===== src/rtl/kds_feeder.sv =====
// Load/rotate sequencer feeding the kernel data shifter: steers 3-word beats into lanes, then recirculates.
// Optional LOAD stall counter enabled by defining KDS_FEEDER_PERF_CNT_EN.
module kds_feeder #(
  parameter int unsigned IO_DATA_WIDTH = 16,
  parameter int unsigned NB_LANES      = 12,
  parameter int unsigned LANE_DEPTH    = 8
) (
  input  logic                     clk,
  input  logic                     rst_in,
  input  logic                     start,
  input  logic [7:0]               cfg_rotate_cycles,
  input  logic                     in_valid,
  output logic                     in_ready,
  input  logic [IO_DATA_WIDTH-1:0] in_data_0,
  input  logic [IO_DATA_WIDTH-1:0] in_data_1,
  input  logic [IO_DATA_WIDTH-1:0] in_data_2,
  output logic [IO_DATA_WIDTH-1:0] v_1,
  output logic [IO_DATA_WIDTH-1:0] v_2,
  output logic [IO_DATA_WIDTH-1:0] v_3,
  output logic [NB_LANES-1:0]      LE_select,
  output logic                     cycle_enable,
  output logic                     busy,
  output logic                     done,
  output logic [31:0]              stall_cycles
);

  localparam int unsigned BEAT_W = (LANE_DEPTH > 1) ? $clog2(LANE_DEPTH) : 1;
  localparam int unsigned LANE_W = (NB_LANES > 1) ? $clog2(NB_LANES) : 1;

  localparam logic [1:0] S_IDLE   = 2'd0;
  localparam logic [1:0] S_LOAD   = 2'd1;
  localparam logic [1:0] S_ROTATE = 2'd2;
  localparam logic [1:0] S_DONE   = 2'd3;

  logic [1:0]               state_q, state_d;
  logic [7:0]               rot_q, rot_d;
  logic [LANE_W-1:0]        lane_q, lane_d;
  logic [BEAT_W-1:0]        beat_q, beat_d;
  logic [IO_DATA_WIDTH-1:0] v1_q, v1_d, v2_q, v2_d, v3_q, v3_d;
  logic [NB_LANES-1:0]      le_q, le_d;
  logic                     ce_q, ce_d;
  logic                     busy_q, busy_d;
  logic                     done_q, done_d;

  // Next-state and registered-output decode; outputs reflect the state of the previous cycle.
  always_comb begin
    state_d = state_q;
    rot_d   = rot_q;
    lane_d  = lane_q;
    beat_d  = beat_q;
    v1_d    = v1_q;
    v2_d    = v2_q;
    v3_d    = v3_q;
    le_d    = '0;
    ce_d    = 1'b1;
    done_d  = 1'b0;
    case (state_q)
      S_IDLE: begin
        if (start) begin
          rot_d   = cfg_rotate_cycles;
          lane_d  = '0;
          beat_d  = '0;
          state_d = S_LOAD;
        end
      end
      S_LOAD: begin
        if (in_valid) begin
          v1_d = in_data_0;
          v2_d = in_data_1;
          v3_d = in_data_2;
          le_d = NB_LANES'(1) << lane_q;
          if (beat_q == BEAT_W'(LANE_DEPTH - 1)) begin
            beat_d = '0;
            if (lane_q == LANE_W'(NB_LANES - 1)) begin
              lane_d  = '0;
              state_d = (rot_q != 8'd0) ? S_ROTATE : S_DONE;
            end else begin
              lane_d = lane_q + 1'b1;
            end
          end else begin
            beat_d = beat_q + 1'b1;
          end
        end
      end
      S_ROTATE: begin
        ce_d  = 1'b0;
        rot_d = rot_q - 8'd1;
        if (rot_q == 8'd1) state_d = S_DONE;
      end
      S_DONE: begin
        done_d  = 1'b1;
        state_d = S_IDLE;
      end
      default: state_d = S_IDLE;
    endcase
    busy_d = (state_d != S_IDLE);
  end

  always_ff @(posedge clk) begin
    if (rst_in) begin
      state_q <= S_IDLE;
      rot_q   <= '0;
      lane_q  <= '0;
      beat_q  <= '0;
      v1_q    <= '0;
      v2_q    <= '0;
      v3_q    <= '0;
      le_q    <= '0;
      ce_q    <= 1'b1;
      busy_q  <= 1'b0;
      done_q  <= 1'b0;
    end else begin
      state_q <= state_d;
      rot_q   <= rot_d;
      lane_q  <= lane_d;
      beat_q  <= beat_d;
      v1_q    <= v1_d;
      v2_q    <= v2_d;
      v3_q    <= v3_d;
      le_q    <= le_d;
      ce_q    <= ce_d;
      busy_q  <= busy_d;
      done_q  <= done_d;
    end
  end

  // Ready depends on state only so upstream never sees a valid->ready loop.
  assign in_ready     = (state_q == S_LOAD);
  assign v_1          = v1_q;
  assign v_2          = v2_q;
  assign v_3          = v3_q;
  assign LE_select    = le_q;
  assign cycle_enable = ce_q;
  assign busy         = busy_q;
  assign done         = done_q;

`ifdef KDS_FEEDER_PERF_CNT_EN
  logic [31:0] stall_q, stall_d;

  // Saturating count of LOAD cycles starved by upstream.
  always_comb begin
    stall_d = stall_q;
    if (state_q == S_IDLE && start) begin
      stall_d = '0;
    end else if (state_q == S_LOAD && !in_valid && stall_q != 32'hFFFF_FFFF) begin
      stall_d = stall_q + 32'd1;
    end
  end

  always_ff @(posedge clk) begin
    if (rst_in) stall_q <= '0;
    else        stall_q <= stall_d;
  end

  assign stall_cycles = stall_q;
`else
  assign stall_cycles = 32'd0;
`endif

endmodule


===== config.mk =====
export PLATFORM = ihp-sg13g2
export DESIGN_NAME = kds_feeder
export DESIGN_NICKNAME = d
export VERILOG_FILES = /design/src/rtl/kds_feeder.sv
export SDC_FILE = /design/constraint.sdc
export NUM_CORES = 1
export LEC_CHECK = 0
export BUFFER_PORTS_ARGS = -buffer_cell sg13g2_buf_2
export CORE_MARGIN = 25
export CORE_UTILIZATION = 36
export CTS_BUF_LIST = sg13g2_buf_16
export DETAILED_ROUTE_END_ITERATION = 8
export GPL_ROUTABILITY_DRIVEN = 0
export SKIP_CTS_REPAIR_TIMING = 1
export SLEW_MARGIN = 20
export SYNTH_ARGS = -nofsm -noshare
export SYNTH_HDL_FRONTEND = slang
export SYNTH_SLANG_ARGS = --single-unit

===== constraint.sdc =====
create_clock -name clk -period 2.3 [get_ports clk]
set_input_delay 0.345 -clock clk [delete_from_list [all_inputs] [get_ports clk]]
set_output_delay 0.345 -clock clk [all_outputs]
set_load 0.005 [all_outputs]

==> summary.md, run 1 <==
| Metric | Value |
|---|---|
| FF/Latch Area | `0.00392 mm2` |
| Metal4 usage | `0.209%` |
| RSZ-0062 raised after global routing | `false` |
| Crit. End Element | `register` |
| Metal2 WL | `between 8 and 9 mm` |
| Top post-synthesis cells by area | `dfrbpq_1, nand2_1, a21oi_1` |
| Post-Layout Cell Count | `636` |
| Final worst path period share | `61.5%` |
| Clock transition at path regs | `roughly 0.02 ns` |
| Die H | `between 150 and 200 um` |
| Leakage | `0.653 uW` |
| Global-route wire length before repair | `23.4 mm` |
| CTS tree | `done` |
| Diodes inserted | `0` |
| Die area | `0.0363 mm2` |
| Top Ports | `156` |
| Clock Path Buffers | `2` |
| Predominant post-synthesis flop cell | `dfrbpq_1` |
| Well Taps | `0` |
| Crit Path Class | `register to register` |
| Actual slew at the worst max-slew pin | `0.348 ns` |
| Metal2 Resource Use GR | `14.8%` |
| Multiplexer share of the synthesized area | `1.02%` |
| Fin crit period | `1.41 ns` |
| CP Max Fanout | `7` |
| Max Cap Viol | `0` |
| Critical Path AT | `1.50 ns` |
| GRT Metal3 Usage | `9.37%` |
| Fmax achieved | `0.707 GHz` |
| Top post-synthesis cells by count | `nand2_1, dfrbpq_1, buf_1, a21oi_1` |
| Area growth syn-to-layout | `32.5%` |
| R2R depth | `8` |
| CTS HTree Levels | `4` |
| Total gr overflow | `0` |
| Ys Warns | `1` |
| Startpoint Class | `register` |
| Cells on Worst Hold Path | `3` |
| Post-route ant nets | `0` |
| Dpl cells | `between 600 and 700` |
| Clock sink count | `80` |
| CORE AREA | `0.0190 mm2` |
| VDD IR max | `0.00726 V` |
| Root Buffer | `buf_16` |
| Wire length on Metal4 | `181 um` |
| Metal3 WL | `between 6 and 7 mm` |
| Starting Density | `37.4%` |
| Clock buffer count from CTS | `17` |
| Largest family of logic cells by synthesized area | `simple AND/OR/NAND/NOR gates` |
| Hpwl dp | `around 13 mm` |
| DRC errors left | `0` |
| Relative slew slack | `between 80 and 90%` |
| Status | `finished with violations` |
| Port Buf Inserts | `123` |
| Xor and xnor fraction of the mapped netlist area | `0.204%` |
| Final Skew | `0.00598 ns` |
| Sequential cell area fraction in the yosys report | `55.2%` |
| # setup viols final | `0` |
| Hold WC Path Type | `input port to register` |
| Cell taking the most area after synthesis | `dfrbpq_1` |
| Skew-Pair Late Insertion Delay | `0.21 ns` |
| Synthesized area | `0.00711 mm2` |
| Share of layout cells above drive strength 1 | `29.4%` |
| Layout fillers | `1108` |
| Flop2flop setup slack | `between 0.8 and 0.9 ns` |
| Worst hold margin | `0.297 ns` |
| Violated checks | `fanout limit` |
| Initial antenna violation count | `0` |
| Max-fanout violation count | `1` |
| Setup_tns | `0 ns` |
| Yosys cell types | `35` |
| DR pass1 iterations | `4` |
| GRT busiest layer | `Metal2` |
| Gr usage total | `about 5.9%` |
| Post-synth top area share | `55.2%` |
| Seq cells post-synth | `80` |
| Synthesized area per cell | `17.3 um2` |
| Starting DRT DRC Count | `119` |
| DR vias/cell | `roughly 4.8` |
| Multi-input gate area | `~0.0025 mm2` |
| Routed length per placed instance | `25.0 um` |
| WL final | `15.9 mm` |
| Syn Inst Count | `411` |
| Compound-Gate Fraction of Synth Area | `12.3%` |
| Critical Path RT | `2.38 ns` |
| Routed vias | `3061` |
| Fin. Hold Viols | `0` |
| Power per cell area | `391 mW/mm2` |
| Placement Rows | `36` |
| Vias in the first global route | `about 3200` |
| Max Slew Vio Count | `0` |
| Nets | `698` |
| Count leader, synth | `nand2_1` |
| Largest net degree at the start of global routing | `17` |
| DIE WIDTH | `about 190 um` |
| Simple-Gate Fraction of Synth Area | `21.9%` |
==> logic make-up (layout without fill, tap and decap cells) <==
family	count (synthesis)	count (layout)
AND/OR/NAND/NOR	178	178
AO/OA/AOI/OAI	81	81
flip-flops	80	80
buffers and inverters	65	180
multiplexers	4	4
other	2	112
XOR/XNOR	1	1
==> worst paths after layout <==
| path | from | to |
|---|---|---|
| worst max-delay path | state_q[1] | v_2[0] |
| worst min-delay path | in_data_0[2] | v_1[2] |
| worst max register to register | state_q[1] | v_2[0] |
| worst min register to register | v_2[12] | v_2[12] |
==> worst max-delay path: stages (launching register included) <==
cell      delay, ns
dfrbpq_1       0.21
nand2b_2       0.19
inv_4          0.06
and2_1         0.18
buf_1          0.17
buf_1          0.15
buf_1          0.16
nand2_1        0.09
a21oi_1        0.08
==> state kept, by name, summed over array words and instances (netlist names) <==
name and cells:
lane_q 4, v_1 16, beat_q 3, v_2 16, busy 1, state_q 2
v_3 16, LE_select 12, done 1, cycle_enable 1, rot_q 8
==> placed cells by master (no fill, tap or decap), drive strengths merged, types with 3 or more instances in the layout <==
cell type | Yosys | layout
a21oi | 61 | 61
a221oi | 3 | 3
and2 | 14 | 14
and3 | 4 | 4
buf | 54 | 169
dfrbpq | 80 | 80
inv | 11 | 11
mux2 | 4 | 4
nand2 | 107 | 107
nand2b | 4 | 4
nand3 | 4 | 4
nand3b | 3 | 3
nor2 | 12 | 12
nor2b | 6 | 6
nor3 | 9 | 9
nor4 | 6 | 6
o21ai | 13 | 13
or2 | 3 | 3
or3 | 4 | 4
tiehi | 1 | 80
tielo | 1 | 32
==> final cells by class <==
class	instances	share of cell area, %
Sequential cell	80	41.6
Clock buffer	17	8.19
Multi-Input combinational cell	264	26.7
Inverter	11	0.694
Timing Repair Buffer	152	14.1
Tie cell	112	8.64
==> metrics by stage <==
step	cell area (um2)	utilization, %	worst slack (ns)	power [uW]
6_report	9410	49.5	0.886	3680
5_1_grt	9410	49.5	0.723	3790
4_1_cts	9410	49.5	0.864	3700
3_5_place_dp	8640	45.5	0.856	2200
3_3_place_gp	8640	45.5	0.903	2190
2_1_floorplan	7900	-	1.26	2120
==> report_power, final <==
part           switching, uW  internal [uW]
Combinational            134           89.0
Clock                    426           1060
Sequential              19.6           1940
Total                    580           3100
==> metal layers <==
layer,vias up,share of wire (%)
Metal3,28,44
Metal2,1304,55
Metal1,1729,-
Metal4,0,1.1
Metal5,-,0
(Power assumes the default switching activity.)
==> run 2: changes to the inputs <==
Clock period 2.3 ns to 1.4 ns, I/O delays scaled along.
==> run 2 against run 1 <==
Net effect:
- the flow still finishes with violations (fanout limit)
- utilization up 0.41 points
- worst setup slack lost 0.68 ns
- global-route usage about the same
- maximum frequency is 18% higher
- wire length fell by 0.79%
- count of clock-buffer cells in the layout unchanged
- die area unchanged
- sequential share of layout area down 0.34 points
- critical path depth shrank 2
- critical endpoint is now v_1[10]
- highest routed layer unchanged
==> summary.md, run 2 (same netlist as run 1, synthesis figures left out) <==
| Metric | Value |
|---|---|
| Status | `finished with violations` |
| Routed length per placed instance | `24.7 um (-1.3%)` |
| Violated checks | `fanout limit` |
| Initial antenna violation count | `0 (unchanged)` |
| Hold WC Path Type | `input port to register` |
| Global-route wire length before repair | `23.7 mm (+1.3%)` |
| GRT Metal3 Usage | `9.59% (+0.22 points)` |
| Total power | `6070 uW (+65%)` |
| Metal2 WL | `8.46 mm (-3.4%)` |
| Actual slew at the worst max-slew pin | `0.349 ns (+0.00108 ns)` |
| Setup_tns | `0 ns (unchanged)` |
| Fin crit period | `1.19 ns (-0.219 ns)` |
| Share of layout cells above drive strength 1 | `30.2% (+0.80 points)` |
| Starting DRT DRC Count | `106 (-11%)` |
| Placement Rows | `36 (unchanged)` |
| Post-Layout Cell Count | `639 (+0.47%)` |
| DR vias/cell | `4.93 (+2.4%)` |
| WL final | `15.8 mm (-0.79%)` |
| CP max-delay cell | `buf_1` |
| VDD IR max | `0.0139 V (+92%)` |
| Worst Setup SP | `state_q[1]` |
| GRT busiest layer | `Metal2` |
| Area growth syn-to-layout | `33.6%` |
| Source of the worst hold timing path | `in_data_0[11]` |
| CP Max Fanout | `7 (unchanged)` |
| Starting Density | `37.4% (unchanged)` |
| Metal4 usage | `0.172% (-0.037 points)` |
| Worst path bufs/invs | `2 (-2)` |
| DRC errors left | `0 (unchanged)` |
| DIE WIDTH | `190 um (unchanged)` |
| Layout fillers | `1110 (+0.18%)` |
| Crit. End Element | `register` |
| Diodes inserted | `0 (unchanged)` |
| Startpoint Class | `register` |
| Dpl cells | `622 (+0.48%)` |
| RSZ-0062 raised after global routing | `false` |
| Relative slew slack | `86.1% (about the same)` |
| Largest net degree at the start of global routing | `17 (unchanged)` |
| Most frequent cells in the layout | `buf_2, nand2_1, dfrbpq_1, tiehi, a21oi_1` |
| Slowest Stage Delay on Critical Path | `0.24 ns (+0.03 ns)` |
| Gr usage total | `5.93% (about the same)` |
| Wire length on Metal4 | `245 um (+35%)` |
| Hpwl dp | `13.1 mm (-0.70%)` |
| Die area | `0.0363 mm2 (unchanged)` |
| Final Skew | `0.00919 ns (+0.00321 ns)` |
| FF-to-FF Start | `state_q[1]` |
| Max Slew Vio Count | `0 (unchanged)` |
| CTS HTree Levels | `4 (unchanged)` |
| CP Cell Sequence | `nand2b_2 -> inv_4 -> and2_1 -> buf_1 -> nand2_2 -> a21oi_2` |
| Top Ports | `156 (unchanged)` |
| Fmax achieved | `0.837 GHz (+18%)` |
| Final worst path period share | `85.3% (+24 points)` |
| Leakage | `0.650 uW (-0.47%)` |
| CORE AREA | `0.0190 mm2 (unchanged)` |
| Total gr overflow | `0 (unchanged)` |
| Vias in the first global route | `3428 (+5.6%)` |
| CTS tree | `done` |
| Nets | `701 (+0.43%)` |
| Skew-Pair Late Insertion Delay | `0.22 ns (about the same)` |
| Power per cell area | `639 mW/mm2 (+64%)` |
| Post-route ant nets | `0 (unchanged)` |
| Routed vias | `3150 (+2.9%)` |
| Metal3 WL | `7.06 mm (+1.6%)` |
| # setup viols final | `0 (unchanged)` |
| Commonest non-fill, non-tap cell in the layout | `buf_2` |
| Crit path max-delay family | `simple AND/OR/NAND/NOR gates` |
| Die H | `190 um (unchanged)` |
| Clock sink count | `80 (unchanged)` |
| Critical Path RT | `1.49 ns (-0.89 ns)` |
| Final Util | `49.9% (+0.41 points)` |
| Port Buf Inserts | `123 (unchanged)` |
| Crit Path Class | `register to register` |
| Clock buffer count from CTS | `17 (unchanged)` |
| Root Buffer | `buf_16` |
| Fin. Hold Viols | `0 (unchanged)` |
| Clock Path Buffers | `2 (unchanged)` |
| Critical Path AT | `1.29 ns (-0.21 ns)` |
| DR pass1 iterations | `4 (unchanged)` |
| Metal2 Resource Use GR | `14.5% (-0.26 points)` |
| Clock transition at path regs | `0.02 ns (about the same)` |
| Max Cap Viol | `0 (unchanged)` |
| Max-fanout violation count | `1 (unchanged)` |
| Well Taps | `0 (unchanged)` |
-- run 2: cell types whose count changed in the layout (fill, tap and decap cells not counted) --
cell | previous run | this run
buf_1 | 29 | 26
buf_2 | 123 | 124
buf_4 | 0 | 3
buf_8 | 0 | 2
-- run 2: metrics by stage --
stage | cell area (um2) | setup WS [ns] | hold slack [ns]
6_report | 9490 | 0.205 | 0.159
5_1_grt | 9490 | 0.0852 | 0.128
4_1_cts | 9490 | 0.175 | 0.145
3_5_place_dp | 8720 | 0.180 | 0.290
3_3_place_gp | 8720 | 0.249 | 0.287
2_1_floorplan | 7900 | 0.428 | 0.283
-- run 2: worst reg2reg max path, delay by kind of cell (launching register included) --
family / cells / stage delay, ns
flip-flops: 1 / 0.20
buffers and inverters: 2 / 0.30
AO/OA/AOI/OAI: 1 / 0.06
AND/OR/NAND/NOR: 3 / 0.51
-- run 2: metal layers --
metal   vias up  share of wire (%)
Metal1     1731                  -
Metal2     1372                 54
Metal3       47                 45
Metal4        0                1.6
Metal5        -                  0
-- run 2: layout make-up --
class / instances / area (um2) / area share [%]
Clock buffer: 17 / 771 / 8.13
Inverter: 11 / 65.3 / 0.688
Multi-Input combinational cell: 264 / 2520 / 26.5
Sequential cell: 80 / 3920 / 41.3
Tie cell: 112 / 813 / 8.57
Timing Repair Buffer: 155 / 1400 / 14.8
-- run 2: power breakdown --
part,switching (uW),total (uW),internal (uW)
sequential,32.8,3230,3190
combinational,219,374,155
clock,718,2470,1750
-- run 2: final timing paths --
path	end	slack (ns)	cells after the start
worst max-delay path	v_1[10]	0.21	6
worst min-delay path	v_1[11]	0.16	3
worst max register to register	v_1[10]	0.21	6
worst min register to register	v_3[8]	0.30	2
==> run 3: changes to the inputs <==
Clock period 1.4 ns to 1.35 ns, I/O delays scaled along.
==> run 3 against run 2 <==
Net effect:
- the run still ends with fanout limit unresolved
- maximum frequency shrank 0.48%
- worst hold slack lost 0.0023 ns
- worst setup slack lost 0.056 ns
- global-route usage grew 0.13 points
- flip-flop and latch count is the same
- die area is the same
==> summary.md, run 3 (same netlist as run 1, synthesis figures left out) <==
| Metric | Value |
|---|---|
| Status | `finished with violations` |
| Placed cell areas | `0.00874 mm2 (+0.25%)` |
| Total gr overflow | `0 (unchanged)` |
| Fin crit period | `1.20 ns (+0.00572 ns)` |
| Share of layout cells above drive strength 1 | `30.3% (+0.062 points)` |
| Clock sink count | `80 (unchanged)` |
| Clock transition at path regs | `0.02 ns (about the same)` |
| Actual slew at the worst max-slew pin | `0.330 ns (-0.0192 ns)` |
| Leakage | `0.647 uW (-0.54%)` |
| Max Cap Viol | `0 (unchanged)` |
| Diodes inserted | `0 (unchanged)` |
| Gr usage total | `6.07% (+0.13 points)` |
| Layout fillers | `1112 (+0.18%)` |
| Most frequent cells in the layout | `buf_2, nand2_1, dfrbpq_1, tiehi, a21oi_1` |
| Die H | `190 um (unchanged)` |
| Top Ports | `156 (unchanged)` |
| DRC errors left | `0 (unchanged)` |
| Area growth syn-to-layout | `33.9%` |
| Fmax achieved | `0.833 GHz (-0.48%)` |
| Port Buf Inserts | `123 (unchanged)` |
| CP Max Fanout | `7 (unchanged)` |
| Vias in the first global route | `3369 (-1.7%)` |
| Final Skew | `0.0107 ns (+0.00153 ns)` |
| Startpoint Class | `register` |
| DR pass1 iterations | `4 (unchanged)` |
| Critical Path AT | `1.28 ns (about the same)` |
| Skew-Pair Late Insertion Delay | `0.22 ns (about the same)` |
| DR vias/cell | `4.87 (-1.2%)` |
| Critical Path RT | `1.43 ns (-0.06 ns)` |
| Max Slew Vio Count | `0 (unchanged)` |
| Placement Rows | `36 (unchanged)` |
| CTS HTree Levels | `4 (unchanged)` |
| Worst hold margin | `0.157 ns (-0.00227 ns)` |
| Nets | `703 (+0.29%)` |
| Starting Density | `37.4% (unchanged)` |
| CP max-delay cell | `buf_1` |
| Multi-input gate area | `0.00252 mm2 (unchanged)` |
| Crit. End Element | `register` |
| Hold WC Path Type | `input port to register` |
| FF/Latch Area | `0.00392 mm2 (unchanged)` |
| Clock Path Buffers | `2 (unchanged)` |
| Total power | `6290 uW (+3.7%)` |
| RSZ-0062 raised after global routing | `false` |
| VDD IR max | `0.0104 V (-25%)` |
| CTS tree | `done` |
| DIE WIDTH | `190 um (unchanged)` |
| Well Taps | `0 (unchanged)` |
| Global-route wire length before repair | `24.2 mm (+2.2%)` |
| Flop2flop setup slack | `0.15 ns (-0.06 ns)` |
| Final Util | `50.0% (+0.11 points)` |
| Commonest non-fill, non-tap cell in the layout | `buf_2` |
| WL final | `16.0 mm (+1.5%)` |
| Max-fanout violation count | `1 (unchanged)` |
| Relative slew slack | `86.9% (+0.76 points)` |
| Routed length per placed instance | `25.0 um (+1.2%)` |
| Wire length on Metal4 | `176 um (-28%)` |
| Clock buffer count from CTS | `17 (unchanged)` |
| Final worst path period share | `88.9% (+3.6 points)` |
| Slowest Stage Delay on Critical Path | `0.24 ns (about the same)` |
| Die area | `0.0363 mm2 (unchanged)` |
| Power per cell area | `661 mW/mm2 (+3.4%)` |
| Metal3 WL | `7.12 mm (+0.76%)` |
| Fin. Hold Viols | `0 (unchanged)` |
| Routed vias | `3123 (-0.86%)` |
| CORE AREA | `0.0190 mm2 (unchanged)` |
| Post-route cell area | `0.00951 mm2 (+0.23%)` |
| Post-route ant nets | `0 (unchanged)` |
| Metal2 WL | `8.71 mm (+2.9%)` |
| Violated checks | `fanout limit` |
| Root Buffer | `buf_16` |
| Setup_tns | `0 ns (unchanged)` |
| Crit Path Class | `register to register` |
| Initial antenna violation count | `0 (unchanged)` |
| Starting DRT DRC Count | `119 (+12%)` |
| Hpwl dp | `13.4 mm (+2.0%)` |
| # setup viols final | `0 (unchanged)` |
| CP Cell Sequence | `nand2b_2 -> inv_4 -> and2_1 -> buf_1 -> nand2_2 -> a21oi_2` |
| Crit path max-delay family | `simple AND/OR/NAND/NOR gates` |
| Largest net degree at the start of global routing | `17 (unchanged)` |
| Worst path bufs/invs | `2 (unchanged)` |
run 3: cell count changes in the layout (fill, tap and decap cells not counted), sizes merged:
| cell | change |
|---|---|
| buf | +2 |
run 3: layout make-up:
cell class / instances / share of cell area [%]
clock buffer: 17 / 8.11
inverter: 11 / 0.687
multi-input combinational: 264 / 26.5
sequential: 80 / 41.2
tie: 112 / 8.55
timing repair buffer: 157 / 15.0
run 3: worst paths after layout:
| path | from | endpoint | depth (start not counted) |
|---|---|---|---|
| min reg2reg | v_3[14] | v_3[14] | 2 |
| max | state_q[1] | v_1[5] | 6 |
| min | in_data_2[2] | v_3[2] | 3 |
| max reg2reg | state_q[1] | v_1[5] | 6 |
run 3: stage by stage:
stage,worst slack [ns],cells
final,0.150,641
after global routing,0.0405,641
after CTS,0.135,641
after detailed placement,0.140,624
after global placement,0.205,624
after floorplan,0.378,521
run 3: routing by layer:
metal | part of all wire (%) | track usage (%)
Metal3 | 44 | 9.52
Metal2 | 54 | 15.3
Metal5 | 0 | 0
Metal4 | 1.1 | 0.123
run 3: power by group:
group / total [uW] / switching, uW / internal [uW]
Sequential: 3340 / 32.4 / 3310
Clock: 2550 / 738 / 1810
Combinational: 394 / 231 / 163
run 3: worst reg2reg max path, stage by stage, from the launching register on:
cell	delay, ns
dfrbpq_1	0.21
nand2b_2	0.19
inv_4	0.06
and2_1	0.22
buf_1	0.24
nand2_2	0.09
a21oi_2	0.06
